===== config.mk =====
export PLATFORM = asap7
export DESIGN_NAME = tank_bullet
export DESIGN_NICKNAME = d
export VERILOG_FILES = /design/src/rtl/game_pkg.sv /design/src/rtl/tick_gen.sv /design/src/rtl/tank_bullet.sv
export SDC_FILE = /design/constraint.sdc
export NUM_CORES = 1
export LEC_CHECK = 0
export BUFFER_PORTS_ARGS = -buffer_cell BUFx2_ASAP7_75t_R
export CAP_MARGIN = 5
export CORE_ASPECT_RATIO = 0.9
export CORE_UTILIZATION = 59
export CORNER = BC
export CTS_BUF_LIST = BUFx8_ASAP7_75t_R BUFx16f_ASAP7_75t_R
export CTS_CLUSTER_DIAMETER = 40
export DETAILED_ROUTE_END_ITERATION = 10
export PLACE_DENSITY = 0.93
export SLEW_MARGIN = 20
export SYNTH_ARGS = -nofsm -noshare
export SYNTH_HDL_FRONTEND = slang
export SYNTH_SLANG_ARGS = --single-unit

===== constraint.sdc =====
# times in ps, capacitances in fF
create_clock -name clk -period 332 [get_ports clk]
set_input_delay 49.8 -clock clk [delete_from_list [all_inputs] [get_ports clk]]
set_output_delay 49.8 -clock clk [all_outputs]
set_load 3 [all_outputs]

===== src/rtl/game_pkg.sv =====
// Shared game definitions: FSM encoding, play-field limits and coordinate width.
package game_pkg;

  localparam int COORD_W = 10;

  // Play-field limits in pixels.
  localparam int Y_TOP = 30;
  localparam int X_MIN = 150;
  localparam int X_MAX = 800;

  typedef enum logic [1:0] {
    ST_IDLE     = 2'd0,
    ST_FLYING   = 2'd1,
    ST_COOLDOWN = 2'd2
  } state_t;

endpackage


===== src/rtl/tick_gen.sv =====
// Modulo-DIV counter that emits a one-cycle tick on its last count while enabled.
module tick_gen #(
  parameter int DIV = 4
) (
  input  logic clk,
  input  logic rst,
  input  logic en,
  input  logic clr,
  output logic tick
);

  localparam int CW = (DIV > 1) ? $clog2(DIV) : 1;
  localparam logic [CW-1:0] LAST = CW'(DIV - 1);

  logic [CW-1:0] cnt;

  assign tick = en && (cnt == LAST);

  // Count 0..DIV-1 while enabled; a clear restarts the period from zero.
  always_ff @(posedge clk or negedge rst) begin
    if (!rst) begin
      cnt <= '0;
    end else if (clr) begin
      cnt <= '0;
    end else if (en) begin
      cnt <= (cnt == LAST) ? '0 : cnt + 1'b1;
    end
  end

endmodule


===== src/rtl/tank_bullet.sv =====
// Player tank projectile: launches from the tank on a fire edge, climbs one
// pixel every STEP_DIV cycles and retires at the top row or on a monster hit.
module tank_bullet #(
  parameter int STEP_DIV     = 4,
  parameter int Y_TOP        = game_pkg::Y_TOP,
  parameter int COOLDOWN_CYC = 8
) (
  input  logic                         clk,
  input  logic                         rst,
  input  logic                         up,
  input  logic [game_pkg::COORD_W-1:0] xpos_tank,
  input  logic [game_pkg::COORD_W-1:0] ypos_tank,
  input  logic                         hit,
  output logic [game_pkg::COORD_W-1:0] xpos_bullet,
  output logic [game_pkg::COORD_W-1:0] ypos_bullet,
  output logic                         bullet_active,
  output logic                         bullet_hit,
  output logic                         bullet_done
);

  import game_pkg::*;

  localparam int CD_W = (COOLDOWN_CYC > 1) ? $clog2(COOLDOWN_CYC) : 1;
  localparam logic [CD_W-1:0]    CD_LAST = CD_W'(COOLDOWN_CYC - 1);
  localparam logic [COORD_W-1:0] Y_LIM   = COORD_W'(Y_TOP);

  state_t               state_q, state_d;
  logic [COORD_W-1:0]   xpos_q, xpos_d;
  logic [COORD_W-1:0]   ypos_q, ypos_d;
  logic                 active_q, active_d;
  logic                 hit_q, hit_d;
  logic                 done_q, done_d;
  logic [CD_W-1:0]      cd_q, cd_d;
  logic                 up_q;
  logic                 fire;
  logic                 step_tick;
  logic                 step_clr;

  // A button already held when it was last sampled is not a new shot.
  assign fire = up & ~up_q;

  tick_gen #(
    .DIV (STEP_DIV)
  ) u_step (
    .clk  (clk),
    .rst  (rst),
    .en   (state_q == ST_FLYING),
    .clr  (step_clr),
    .tick (step_tick)
  );

  // Next-state and next-output logic for the bullet life cycle.
  always_comb begin
    // NOTE: every signal gets a default first so no path leaves it unassigned (no latches).
    state_d  = state_q;
    xpos_d   = xpos_q;
    ypos_d   = ypos_q;
    active_d = active_q;
    hit_d    = 1'b0;
    done_d   = 1'b0;
    cd_d     = cd_q;
    step_clr = 1'b0;

    case (state_q)
      ST_IDLE: begin
        if (fire) begin
          xpos_d   = xpos_tank;
          ypos_d   = ypos_tank;
          active_d = 1'b1;
          step_clr = 1'b1;
          state_d  = ST_FLYING;
        end
      end

      ST_FLYING: begin
        // A hit outranks both the climb step and top-row retirement.
        if (hit) begin
          hit_d    = 1'b1;
          active_d = 1'b0;
          cd_d     = '0;
          state_d  = ST_COOLDOWN;
        end else if (step_tick) begin
          if (ypos_q <= Y_LIM) begin
            done_d   = 1'b1;
            active_d = 1'b0;
            cd_d     = '0;
            state_d  = ST_COOLDOWN;
          end else begin
            ypos_d = ypos_q - 1'b1;
          end
        end
      end

      ST_COOLDOWN: begin
        if (cd_q == CD_LAST) begin
          cd_d    = '0;
          state_d = ST_IDLE;
        end else begin
          cd_d = cd_q + 1'b1;
        end
      end

      default: begin
        state_d  = ST_IDLE;
        active_d = 1'b0;
      end
    endcase
  end

  // State, position and pulse registers; all outputs come straight from here.
  always_ff @(posedge clk or negedge rst) begin
    // NOTE: sequential state uses non-blocking assignments so every register updates from pre-edge values.
    if (!rst) begin
      state_q  <= ST_IDLE;
      xpos_q   <= '0;
      ypos_q   <= '0;
      active_q <= 1'b0;
      hit_q    <= 1'b0;
      done_q   <= 1'b0;
      cd_q     <= '0;
      // Held high through reset so a button pressed at release does not fire.
      up_q     <= 1'b1;
    end else begin
      state_q  <= state_d;
      xpos_q   <= xpos_d;
      ypos_q   <= ypos_d;
      active_q <= active_d;
      hit_q    <= hit_d;
      done_q   <= done_d;
      cd_q     <= cd_d;
      up_q     <= up;
    end
  end

  assign xpos_bullet   = xpos_q;
  assign ypos_bullet   = ypos_q;
  assign bullet_active = active_q;
  assign bullet_hit    = hit_q;
  assign bullet_done   = done_q;

endmodule


======== Word level (Yosys, flattened, before mapping) ========
Cells that the tools add are included.
storage, ports and cells
  flip-flop bits (word level) ............. 31
  input bits .............................. 24
  output and inout bits ................... 23
  word-level logic and storage cells ...... 69
cells by class
  add/sub/neg operators ................... 3
  order comparisons ....................... 1
  eq/ne operators ......................... 11
  multiplexer cells ....................... 32
  bitwise gates (word level) .............. 3
  reductions and logical operators ........ 10
operators by type and width
  cell                   count
  $mux 10                4
  $pmux 10 s2            1
  $mux 2                 8
  $mux 1                 12
  $mux 3                 4
  $le 10x5->1 const B    1
  $ne 2x2->1 const B     5
  $sub 10x1->10 const B  1
  $reduce_and 4->1       2
  $ne 3x3->1 const B     2
  $pmux 2 s3             1
  $pmux 3 s2             1
  $reduce_bool 2->1      3
  $reduce_and 5->1       1
  $eq 2x2->1 const B     2
  $add 3x1->3 const B    1
  $eq 3x3->1 const B     1
  $pmux 1 s3             1
  $reduce_and 3->1       1
  $add 2x1->2 const B    1
  $eq 2x1->1 const B     1
  $logic_not 2->1        1
  $not 1->1              2
  $reduce_and 2->1       1
  other kinds (2)        2

======== Longest topological paths before layout ========
Gate-level depths: netlist (run 1).
  word-level depth ........................ 5
  gate-level depth with buffers ........... 6
  gate-level depth less buffers ........... 4

======== Hierarchy ========
From an unflattened synthesis (run 1), not the netlist that was laid out.
second synthesis, totals
  cells, all modules ...................... 168
  area, all modules ....................... 24.509 um^2
modules (own cells, without submodules)
  module       instances  cells an instance  area an instance (um^2)  sequential area each (um^2)
  tank_bullet  1          158                22.730                   10.993
  tick_gen     1          10                 1.779                    0.758

======== Worst setup path after synthesis (run 1) ========
No wires, ideal clock.
  path type ............................... reg-to-reg
  start ................................... register state_q[0]
  end ..................................... register ypos_q[1] (netlist: ypos_bullet[1])
  library setup time ...................... 14.7 ps
  arrival time ............................ 170.8 ps
  data required time ...................... 317.3 ps
  setup slack ............................. 146.5 ps
  stages on the path, launching flop included .. 6
  buffers on the path ..................... 1
  period minus slack after synthesis ...... 185.5 ps
  cells stage by stage .................... DFFASRHQNx1 > INVx1 > AND5x1 > BUFx6f > AO21x2 > OA22x2
on the way
  cells in the longest elaborated chain, start to end .. 4
  elaborated cells between the ends (all ways) .. 10
  those cells by class .................... 5 x eq/ne; 1 x mux; 4 x reduce/logical
ends and longest elaborated chain
  what                        line                                  source
  start: declaration          tank_bullet.sv:27                     state_t state_q, state_d;
  start signal: assignment    tank_bullet.sv:124                    state_q <= state_d;
  $eq 2x1->1                  tank_bullet.sv:47, tank_bullet.sv:64
  $logic_and 1x1->1           tick_gen.sv:17                        assign tick = en && (cnt == LAST);
  $ne 2x2->1 (no line)        --
  $reduce_and 5->1 (no line)  --
  end signal: assignment      tank_bullet.sv:126                    ypos_q <= ypos_d;
  end: declaration            tank_bullet.sv:29                     logic [COORD_W-1:0] ypos_q, ypos_d;
Parallel ways exist; a longest one is shown, timed or not.
A chain may end at the register's enable or synchronous reset.

======== Worst setup path in the final report (run 1) ========
  start ................................... register state_q[1]
  end ..................................... register ypos_q[2] (netlist: ypos_bullet[2])
Same word-level chain as after synthesis.

==> results of run 1 <==
## report_power, final
part | leakage, nW | internal (mW) | switching (mW)
combinational | 9.70 | 0.156 | 0.179
clock | 0.995 | 0.0838 | 0.0519
sequential | 3.52 | 0.220 | 0.0716
## area by class of cell
cell class	instances	area, sq um	area share
timing repair buffer	46	3.35	0.105
multi-input combinational	104	11.8	0.369
inverter	27	1.18	0.0370
clock inverter	2	0.131	0.00412
sequential	31	11.8	0.369
clock buffer	6	1.05	0.0329
tap	44	1.28	0.0402
tie	31	1.36	0.0425
## per-stage QoR
stage	hold slack, ps	cell area [sq um]	total power [mW]	worst slack [ps]	utilization
3_3_place_gp	38.8	30.7	0.621	111	0.748
3_5_place_dp	38.6	30.7	0.626	107	0.748
6_report	13.9	31.9	0.763	105	0.777
2_1_floorplan	24.0	27.1	0.563	147	-
5_1_grt	13.4	31.9	0.785	96.9	0.777
4_1_cts	13.6	31.9	0.763	105	0.777
## cell families (layout without fill, tap and decap cells)
| family | count (synthesis) | count (layout) | synth area share |
|---|---|---|---|
| AOI/OAI and AO/OA | 49 | 49 | 0.241 |
| and+or+nand+nor | 53 | 53 | 0.204 |
| other | 1 | 31 | 0.00170 |
| buffers and inverters | 37 | 81 | 0.0849 |
| DFF | 31 | 31 | 0.456 |
| xor gates and xnor gates | 2 | 2 | 0.0125 |
## critical path, delay by kind of cell (launching register included)
kind,cells,cell delay [ps]
and+or+nand+nor,1,61
AOI/OAI and AO/OA,2,53
buffers and inverters,1,25
DFF,1,72
## cell usage in the layout (no fill, tap or decap), types with 3 or more instances in the layout
cell type    synthesis  final
AO21x1              14     14
BUFx8                0      6
BUFx2                3     46
AO221x1              5      5
OR5x1                3      3
DFFASRHQNx1         31     31
INVx1               27     27
AOI21x1              3      3
AOI211x1             3      3
AND2x2              15     15
AND4x1               3      3
AO22x2               7      7
OR3x1                4      4
AND3x1               9      9
NAND2x1              8      8
TIEHIx1              1     31
## worst paths after layout
kind,cells after the start,to,startpoint,slack (ps)
worst max-delay path,4,ypos_bullet[2],state_q[1],105
worst max register to register,4,ypos_bullet[2],state_q[1],105
min in group asynchronous,1,cd_q[0],rst,30
max in group asynchronous,1,up_q,rst,257
worst min-delay path,1,up_q,up,14
worst min register to register,1,bullet_active,bullet_active,40
## registers in the layout, summed over array words and instances (netlist names)
register,cells
ypos_bullet,10
u_step.cnt,2
cd_q,3
bullet_active,1
xpos_bullet,10
up_q,1
bullet_hit,1
state_q,2
bullet_done,1
## layer usage
layer  wire length, microns  track usage  up-vias  share of wire
M7                        0            0        -              0
M6                        0            0        0              0
M5                       34       0.0431        0          0.068
M4                       67       0.0353       35           0.13
M3                      235        0.168      163           0.47
M2                      161        0.185     1004           0.32
M1                        -            -      726              -
==> results.ini, run 1 <==
[route]
dr.pass1.iters = 5
wl_per_cell_microns = 1.71
route.detailed.drc = 0
antenna_left = 0
vias = 1928
routed_via_density = 6.63
detailedRoute.firstIterationViolations = 33
routed_wirelength_microns = 498

[synthesis]
post-synth-top-area-cell = DFFASRHQNx1
post_synth_main_area_contributors = DFFASRHQNx1 46%, AND2x2 5.1%, AO21x1 4.8%
synth.distinct_cells = 37
yosysWarningCount = 1
netlist_area_sq_um = 25.8
number_of_instances_in_the_synthesized_netlist = 173
ys_seq_elements = 31
synthesis.area_per_instance_sq_um = 0.149
yosys.cell_count.top_type = DFFASRHQNx1
synth_top_flop_cell = DFFASRHQNx1
synth_sequential_area_ratio = 0.456
async_reset_ff_frac = 1.00
yosysTopAreaCellShare = 0.456
synth_top_cells_by_count = 31 x DFFASRHQNx1, 27 x INVx1, 15 x AND2x2, 14 x AO21x1, 9 x AND3x1

[critical_path]
critical_path.startpoint_type = flip-flop
timing_worst_setup_path_type = reg -> reg
cp_cell_sequence = INVx1 > OR5x1 > AOI21x1 > AO22x2
worst-endpoint-required_ps = 354
largest_stage_delay_worst_path_ps = 72
timing.critical_path.to_type = flip-flop
timing.critical_path.slowest_stage_cell = DFFASRHQNx1
critical_path_arrival_ps = 249
critical_path.max_fanout = 13

[power]
p_leak_nw = 14.2
worst_ir_drop_vdd_v = 0.00772
power.density_mw_per_mm2 = 23900

[cells_and_area]
nets = 270
antenna-diode-count = 0
final.fill_count = 195
syn_to_final_growth_pct = 23.8
final_cell_count_no_fill = 291
layout-drive-gt1-share = 0.356

[clocking]
total_number_of_h_tree_levels = 2
numClockSinks = 31
worstSkewPairLatency_ps = 35
clock_path_buffers = 2
cts_buffers = 5
cts_hold_buffers = 0
post_cts.resized_instances = 0
postCtsSetupRepairBufs = 0
clock_tree_from_tritoncts = done
clock_tree.root_cell = BUFx8
clock_transition_time_at_the_flip_flop_clock_pins_of_the_worst_setup_and_hold_paths_ps = 11

[grt]
grt.overflow.total = 0
vias_in_the_first_global_route = 1815
gr-usage-all-layers = 0.0874
maximum_number_of_pins_on_one_net_before_global_route_repair = 32
first_pass_grt_wire_length_microns = 809

[timing]
rsz0062_at_grt = false
finClkSkew_ps = 1.55
max_slew.worst_pin.slew_ps = 102
slew_viol_final = 0
setup_viol = 0
setup-tns-final_ps = 0
worst_slew_margin_rel = 0.680
finalCritPeriodShare = 0.684
finalWorstPathRequiredPeriod_ps = 227
fmax_mhz = 4400
timing.final.hold_violations = 0

[floorplan]
floorplan.io_pins = 47
core.rowCount = 22
dieWidth_microns = 8.97
starting_density_of_the_core = 0.627
core_sq_um = 41.1
dieHeight_microns = 8.27
die-area_sq_um = 74.1

[hold_path]
min-delay-path-class = in -> reg

[placed_design]
io_buffer_count = 46
gp_congestion = 0.517
hpwl_microns = 371
numPlacedInstances = 283

[run]
maxCapViolations = 0

[outcome]
outcome = complete, no violations

Note: power is estimated with default switching activity, not from simulation.
==> inputs of run 2 (changes only) <==
--- a/config.mk
+++ b/config.mk
@@ -8,12 +8,12 @@
 export BUFFER_PORTS_ARGS = -buffer_cell BUFx2_ASAP7_75t_R
 export CAP_MARGIN = 5
 export CORE_ASPECT_RATIO = 0.9
-export CORE_UTILIZATION = 59
+export CORE_UTILIZATION = 49
 export CORNER = BC
 export CTS_BUF_LIST = BUFx8_ASAP7_75t_R BUFx16f_ASAP7_75t_R
 export CTS_CLUSTER_DIAMETER = 40
 export DETAILED_ROUTE_END_ITERATION = 10
-export PLACE_DENSITY = 0.93
+export PLACE_DENSITY = 0.83
 export SLEW_MARGIN = 20
 export SYNTH_ARGS = -nofsm -noshare
 export SYNTH_HDL_FRONTEND = slang
==> constraint.sdc (replaced) <==
# times in ps, capacitances in fF
create_clock -name clk -period 200 [get_ports clk]
set_input_delay 30 -clock clk [delete_from_list [all_inputs] [get_ports clk]]
set_output_delay 30 -clock clk [all_outputs]
set_load 3 [all_outputs]
==> run 2 against run 1 <==
Net effect:
- register-to-register slack got worse by 90 ps
- cell area increased by 4.8%
- worst hold slack got worse by 7.0 ps
- largest cell class unchanged
==> results.ini, run 2 (same netlist as run 1, synthesis figures left out) <==
[critical_path]
critical_path_arrival_ps = 207  ; -42 ps
timing_worst_setup_path_type = reg -> reg
worst-endpoint-required_ps = 222  ; -132 ps
critical_path.max_fanout = 4  ; -9
critical_path.startpoint_type = flip-flop
timing.critical_path.to_type = flip-flop
timing.critical_path.slowest_stage_cell = DFFASRHQNx1
cp_cell_sequence = AND4x1 > AND5x1 > BUFx3 > AO21x2 > OA22x2
largest_stage_delay_worst_path_ps = 49  ; -23 ps
rrSetupSlack_ps = 15  ; -90 ps

[route]
wl_per_cell_microns = 1.70  ; -0.68%
route.m4.wl_microns = 58  ; -13%
antenna_left = 0  ; unchanged
m3_wirelength_microns = 257  ; +9.4%
vias = 2023  ; +4.9%
routed_wirelength_microns = 532  ; +6.8%
routed_via_density = 6.46  ; -2.4%
route.detailed.drc = 0  ; unchanged
detailedRoute.firstIterationViolations = 73  ; +120%
wl_m2_microns = 182  ; +13%
dr.pass1.iters = 4  ; -1

[placed_design]
io_buffer_count = 46  ; unchanged
hpwl_microns = 399  ; +7.4%
preCtsSetupSlack_ps = 19.4  ; -87.2 ps
numPlacedInstances = 303  ; +7.1%
gp_congestion = 0.546  ; +5.5%

[clocking]
cts_buffers = 5  ; unchanged
clock_path_buffers = 2  ; unchanged
clock_tree_from_tritoncts = done
clock_tree.root_cell = BUFx8
numClockSinks = 31  ; unchanged
clock_transition_time_at_the_flip_flop_clock_pins_of_the_worst_setup_and_hold_paths_ps = 11  ; about the same
worstSkewPairLatency_ps = 36  ; about the same
total_number_of_h_tree_levels = 2  ; unchanged

[grt]
first_pass_grt_wire_length_microns = 865  ; +6.9%
gr-usage-all-layers = 0.0806  ; -0.00681
grt.overflow.total = 0  ; unchanged
vias_in_the_first_global_route = 1996  ; +10%
maximum_number_of_pins_on_one_net_before_global_route_repair = 22  ; -31%

[timing]
finalCritPeriodShare = 0.926  ; +0.243
fmax_mhz = 5400  ; +23%
finClkSkew_ps = 1.86  ; +0.309 ps
holdWs_ps = 6.89  ; -6.96 ps
setup_viol = 0  ; unchanged
setup-tns-final_ps = 0  ; unchanged
timing.final.hold_violations = 0  ; unchanged
max_slew.worst_pin.slew_ps = 68.5  ; -33.7 ps
finalWorstPathRequiredPeriod_ps = 185  ; -41.8 ps
worst_slew_margin_rel = 0.786  ; +0.105
post-route-worst-setup-slack_ps = 14.7  ; -90.2 ps
rsz0062_at_grt = false
slew_viol_final = 0  ; unchanged

[power]
switching_share_of_power = 0.390  ; -0.00655
p_leak_nw = 15.6  ; +9.9%
pwr-share-clk = 0.172  ; -0.006
combPwrFrac = 0.485  ; +0.045
cellInternalPower_uw = 799  ; +74%
worst_ir_drop_vdd_v = 0.00908  ; +18%
pwr-share-seq = 0.343  ; -0.039
p_switching_uw = 511  ; +69%
power.density_mw_per_mm2 = 39200  ; +64%

[outcome]
outcome = complete, no violations

[hold_path]
min-delay-path-class = in -> reg

[cells_and_area]
syn_to_final_growth_pct = 29.8
layout-drive-gt1-share = 0.395  ; +0.0392
final_cell_count_no_fill = 313  ; +7.6%
mostFrequentLayoutCells = 48 x BUFx2, 31 x DFFASRHQNx1, 31 x TIEHIx1, 27 x INVx1, 15 x AND2x2
nets = 286  ; +5.9%
multi_input_area_sq_um = 11.8  ; unchanged
antenna-diode-count = 0  ; unchanged
final.fill_count = 255  ; +31%
most_common_cell_after_layout_fill_and_taps_aside = BUFx2
register_area_sq_um = 11.8  ; unchanged
fin_util = 0.650  ; -0.126

[floorplan]
core.rowCount = 25  ; +14%
core_sq_um = 51.4  ; +25%
floorplan.io_pins = 47  ; unchanged
die-area_sq_um = 85.6  ; +15%
starting_density_of_the_core = 0.501  ; -0.126
dieWidth_microns = 9.64  ; +7.6%
dieHeight_microns = 8.88  ; +7.4%

[run]
maxCapViolations = 0  ; unchanged

-- run 2: changes by cell type in the layout (fill, tap and decap cells not counted), sizes merged --
| cell | delta |
|---|---|
| BUF | +16 |
-- run 2: what timing repair did --
item,4_1_cts,5_1_grt
hold buffers,2,0
gates resized for setup,0,0
setup buffers,0,0
endpoints found under the hold margin,7,0
-- run 2: metal layers --
metal | part of all wire | vias to the layer above | GRT usage
M1 | - | 758 | -
M2 | 0.34 | 1070 | 0.170
M3 | 0.48 | 157 | 0.161
M4 | 0.11 | 38 | 0.0300
M5 | 0.062 | 0 | 0.0334
M6 | 0 | 0 | 0
M7 | 0 | - | 0
-- run 2: critical path: cells and delay by family (launching register included) --
| kind | cells | cell delay [ps] |
|---|---|---|
| AND/OR/NAND/NOR | 2 | 67 |
| flip-flops | 1 | 49 |
| AO/OA/AOI/OAI | 2 | 34 |
| buffers and inverters | 1 | 19 |
-- run 2: power by group through the flow --
stage	logic, mW	clock network, mW	registers (mW)
after CTS	0.638	0.228	0.449
after detailed placement	0.633	0	0.453
after global routing	0.662	0.234	0.455
after floorplan	0.484	0	0.450
after global placement	0.628	0	0.449
final	0.636	0.226	0.449
-- run 2: path summary, 6_finish.rpt --
check / start / endpoint / cells after the start
min in group asynchronous: rst / ypos_bullet[9] / 2
hold reg to reg: bullet_active / bullet_active / 1
setup / recovery: ypos_bullet[6] / ypos_bullet[1] / 5
hold / removal: up / up_q / 2
max in group asynchronous: rst / cd_q[0] / 3
setup reg to reg: ypos_bullet[6] / ypos_bullet[1] / 5
-- run 2: stage by stage --
step | total power [mW] | area (sq um)
2_1_floorplan | 0.934 | 27.1
3_3_place_gp | 1.08 | 32.1
3_5_place_dp | 1.09 | 32.1
4_1_cts | 1.31 | 33.4
5_1_grt | 1.35 | 33.4
6_report | 1.31 | 33.4
-- run 2: layout make-up --
class | instances | area share
Sequential cell | 31 | 0.352
Clock buffer | 6 | 0.0314
Inverter | 27 | 0.0353
Tie cell | 31 | 0.0406
Clock inverter | 2 | 0.00392
Multi-Input combinational cell | 104 | 0.352
Timing Repair Buffer | 62 | 0.141
Tap cell | 50 | 0.0436
==> inputs of run 3 (changes only) <==
==> constraint.sdc (replaced) <==
# times in ps, capacitances in fF
create_clock -name clk -period 200 [get_ports clk]
set_input_delay 40 -clock clk [delete_from_list [all_inputs] [get_ports clk]]
set_output_delay 40 -clock clk [all_outputs]
set_load 3 [all_outputs]
==> run 3 against run 2 <==
Net effect:
- wire length stayed put
- combinational power hardly changed
- critical path depth stayed put
- critical endpoint unchanged
- via count is 0.40% lower
- sequential cell count stayed put
- worst hold slack worse by 1.9 ps
- maximum frequency hardly changed
==> results.ini, run 3 (same netlist as run 1, synthesis figures left out) <==
[outcome]
outcome = complete, no violations

[cells_and_area]
layout-drive-gt1-share = 0.391  ; -0.00463
antenna-diode-count = 0  ; unchanged
nets = 284  ; -0.70%
fin_util = 0.648  ; -0.00284
most_common_cell_after_layout_fill_and_taps_aside = BUFx2
mostFrequentLayoutCells = 46 x BUFx2, 31 x DFFASRHQNx1, 31 x TIEHIx1, 27 x INVx1, 15 x AND2x2
syn_to_final_growth_pct = 29.2

[timing]
slew_viol_final = 0  ; unchanged
post-route-worst-setup-slack_ps = 14.7  ; +0.0105 ps
worst_slew_margin_rel = 0.786  ; about the same
setup_viol = 0  ; unchanged
rsz0062_at_grt = false
finalCritPeriodShare = 0.926  ; about the same
finalWorstPathRequiredPeriod_ps = 185  ; -0.0105 ps
fmax_mhz = 5400  ; about the same
setup-tns-final_ps = 0  ; unchanged
finClkSkew_ps = 1.79  ; -0.0732 ps
holdWs_ps = 5.01  ; -1.88 ps
timing.final.hold_violations = 0  ; unchanged
max_slew.worst_pin.slew_ps = 68.5  ; -0.0142 ps

[floorplan]
floorplan.io_pins = 47  ; unchanged
die-area_sq_um = 85.6  ; unchanged
core_sq_um = 51.4  ; unchanged
starting_density_of_the_core = 0.501  ; unchanged
core.rowCount = 25  ; unchanged
dieHeight_microns = 8.88  ; unchanged
dieWidth_microns = 9.64  ; unchanged

[grt]
grt.m4_usage = 0.0300  ; unchanged
grt.overflow.total = 0  ; unchanged
global_route.usage.m3 = 0.161  ; +0.000374
first_pass_grt_wire_length_microns = 864  ; -0.12%
vias_in_the_first_global_route = 1989  ; -0.35%
grtUsagem2 = 0.170  ; -0.000456
gr-usage-all-layers = 0.0806  ; unchanged
maximum_number_of_pins_on_one_net_before_global_route_repair = 22  ; unchanged
top_usage_layer = M2

[power]
power.density_mw_per_mm2 = 39300  ; +0.39%
switching_share_of_power = 0.390  ; about the same
cellInternalPower_uw = 798  ; about the same
p_leak_nw = 15.5  ; -0.56%
p_switching_uw = 511  ; about the same
combPwrFrac = 0.485  ; about the same
worst_ir_drop_vdd_v = 0.00909  ; +0.15%
power.total_mw = 1.31  ; about the same
pwr-share-clk = 0.172  ; about the same
pwr-share-seq = 0.343  ; about the same

[clocking]
worstSkewPairLatency_ps = 36  ; about the same
clock_transition_time_at_the_flip_flop_clock_pins_of_the_worst_setup_and_hold_paths_ps = 11  ; about the same
clock_tree.root_cell = BUFx8
total_number_of_h_tree_levels = 2  ; unchanged
postCtsSetupRepairBufs = 0  ; unchanged
clock_path_buffers = 2  ; unchanged
clock_tree_from_tritoncts = done
numClockSinks = 31  ; unchanged
post_cts.resized_instances = 0  ; unchanged
cts_buffers = 5  ; unchanged
cts_hold_buffers = 0  ; -2

[route]
antenna_left = 0  ; unchanged
dr.pass1.iters = 4  ; unchanged
vias = 2015  ; -0.40%
detailedRoute.firstIterationViolations = 64  ; -12%
route.detailed.drc = 0  ; unchanged
routed_via_density = 6.48  ; +0.25%
routed_wirelength_microns = 532  ; unchanged
wl_per_cell_microns = 1.71  ; +0.64%

[critical_path]
timing.critical_path.slowest_stage_cell = DFFASRHQNx1
timing.critical_path.to_type = flip-flop
critical_path_arrival_ps = 207  ; about the same
worst-endpoint-required_ps = 222  ; about the same
critical_path.max_fanout = 4  ; unchanged
timing_worst_setup_path_type = reg -> reg
largest_stage_delay_worst_path_ps = 49  ; about the same
cp_cell_sequence = AND4x1 > AND5x1 > BUFx3 > AO21x2 > OA22x2
rrSetupSlack_ps = 15  ; about the same
critical_path.startpoint_type = flip-flop

[run]
maxCapViolations = 0  ; unchanged

[placed_design]
hpwl_microns = 399  ; unchanged
gp_congestion = 0.546  ; unchanged
io_buffer_count = 46  ; unchanged
preCtsSetupSlack_ps = 19.4  ; unchanged

[hold_path]
min-delay-path-class = in -> reg

[run 3: worst max-delay path, delay by kind of cell, from the launching register on]
family                 cells  cell delay (ps)
and+or+nand+nor            2               67
DFF                        1               49
AOI/OAI and AO/OA          2               34
buffers and inverters      1               19
[run 3: per-layer routing]
metal,vias up,wire [microns]
M3,160,256
M2,1063,182
M4,38,58
M5,0,34
M6,0,0
M7,-,0
M1,754,-
[run 3: per-stage QoR]
step,std cells,cell area (sq um)
finish,311,33.3
global route,311,33.3
CTS,311,33.3
detailed placement,303,32.1
global placement,303,32.1
floorplan,203,27.1
[run 3: power groups by stage]
stage | Sequential, mW | Clock, mW | Combinational, mW
3_3_place_gp | 0.449 | 0 | 0.628
5_1_grt | 0.455 | 0.234 | 0.661
3_5_place_dp | 0.453 | 0 | 0.633
4_1_cts | 0.449 | 0.228 | 0.637
6_report | 0.449 | 0.226 | 0.635
2_1_floorplan | 0.450 | 0 | 0.484
[run 3: final timing paths]
check                               start             end  cells after the start
max reg2reg                ypos_bullet[6]  ypos_bullet[1]                      5
min in group asynchronous             rst  xpos_bullet[4]                      1
max                        ypos_bullet[6]  ypos_bullet[1]                      5
max in group asynchronous             rst   u_step.cnt[1]                      2
min                                    up            up_q                      1
min reg2reg                 bullet_active   bullet_active                      1
[run 3: layout make-up]
cell class                      count  area, sq um
Fill cell                         255         18.1
Tap cell                           50         1.46
Multi-Input combinational cell    104         11.8
Sequential cell                    31         11.8
Timing Repair Buffer               60         4.58
Clock inverter                      2        0.131
Inverter                           27         1.18
Clock buffer                        6         1.05
Tie cell                           31         1.36
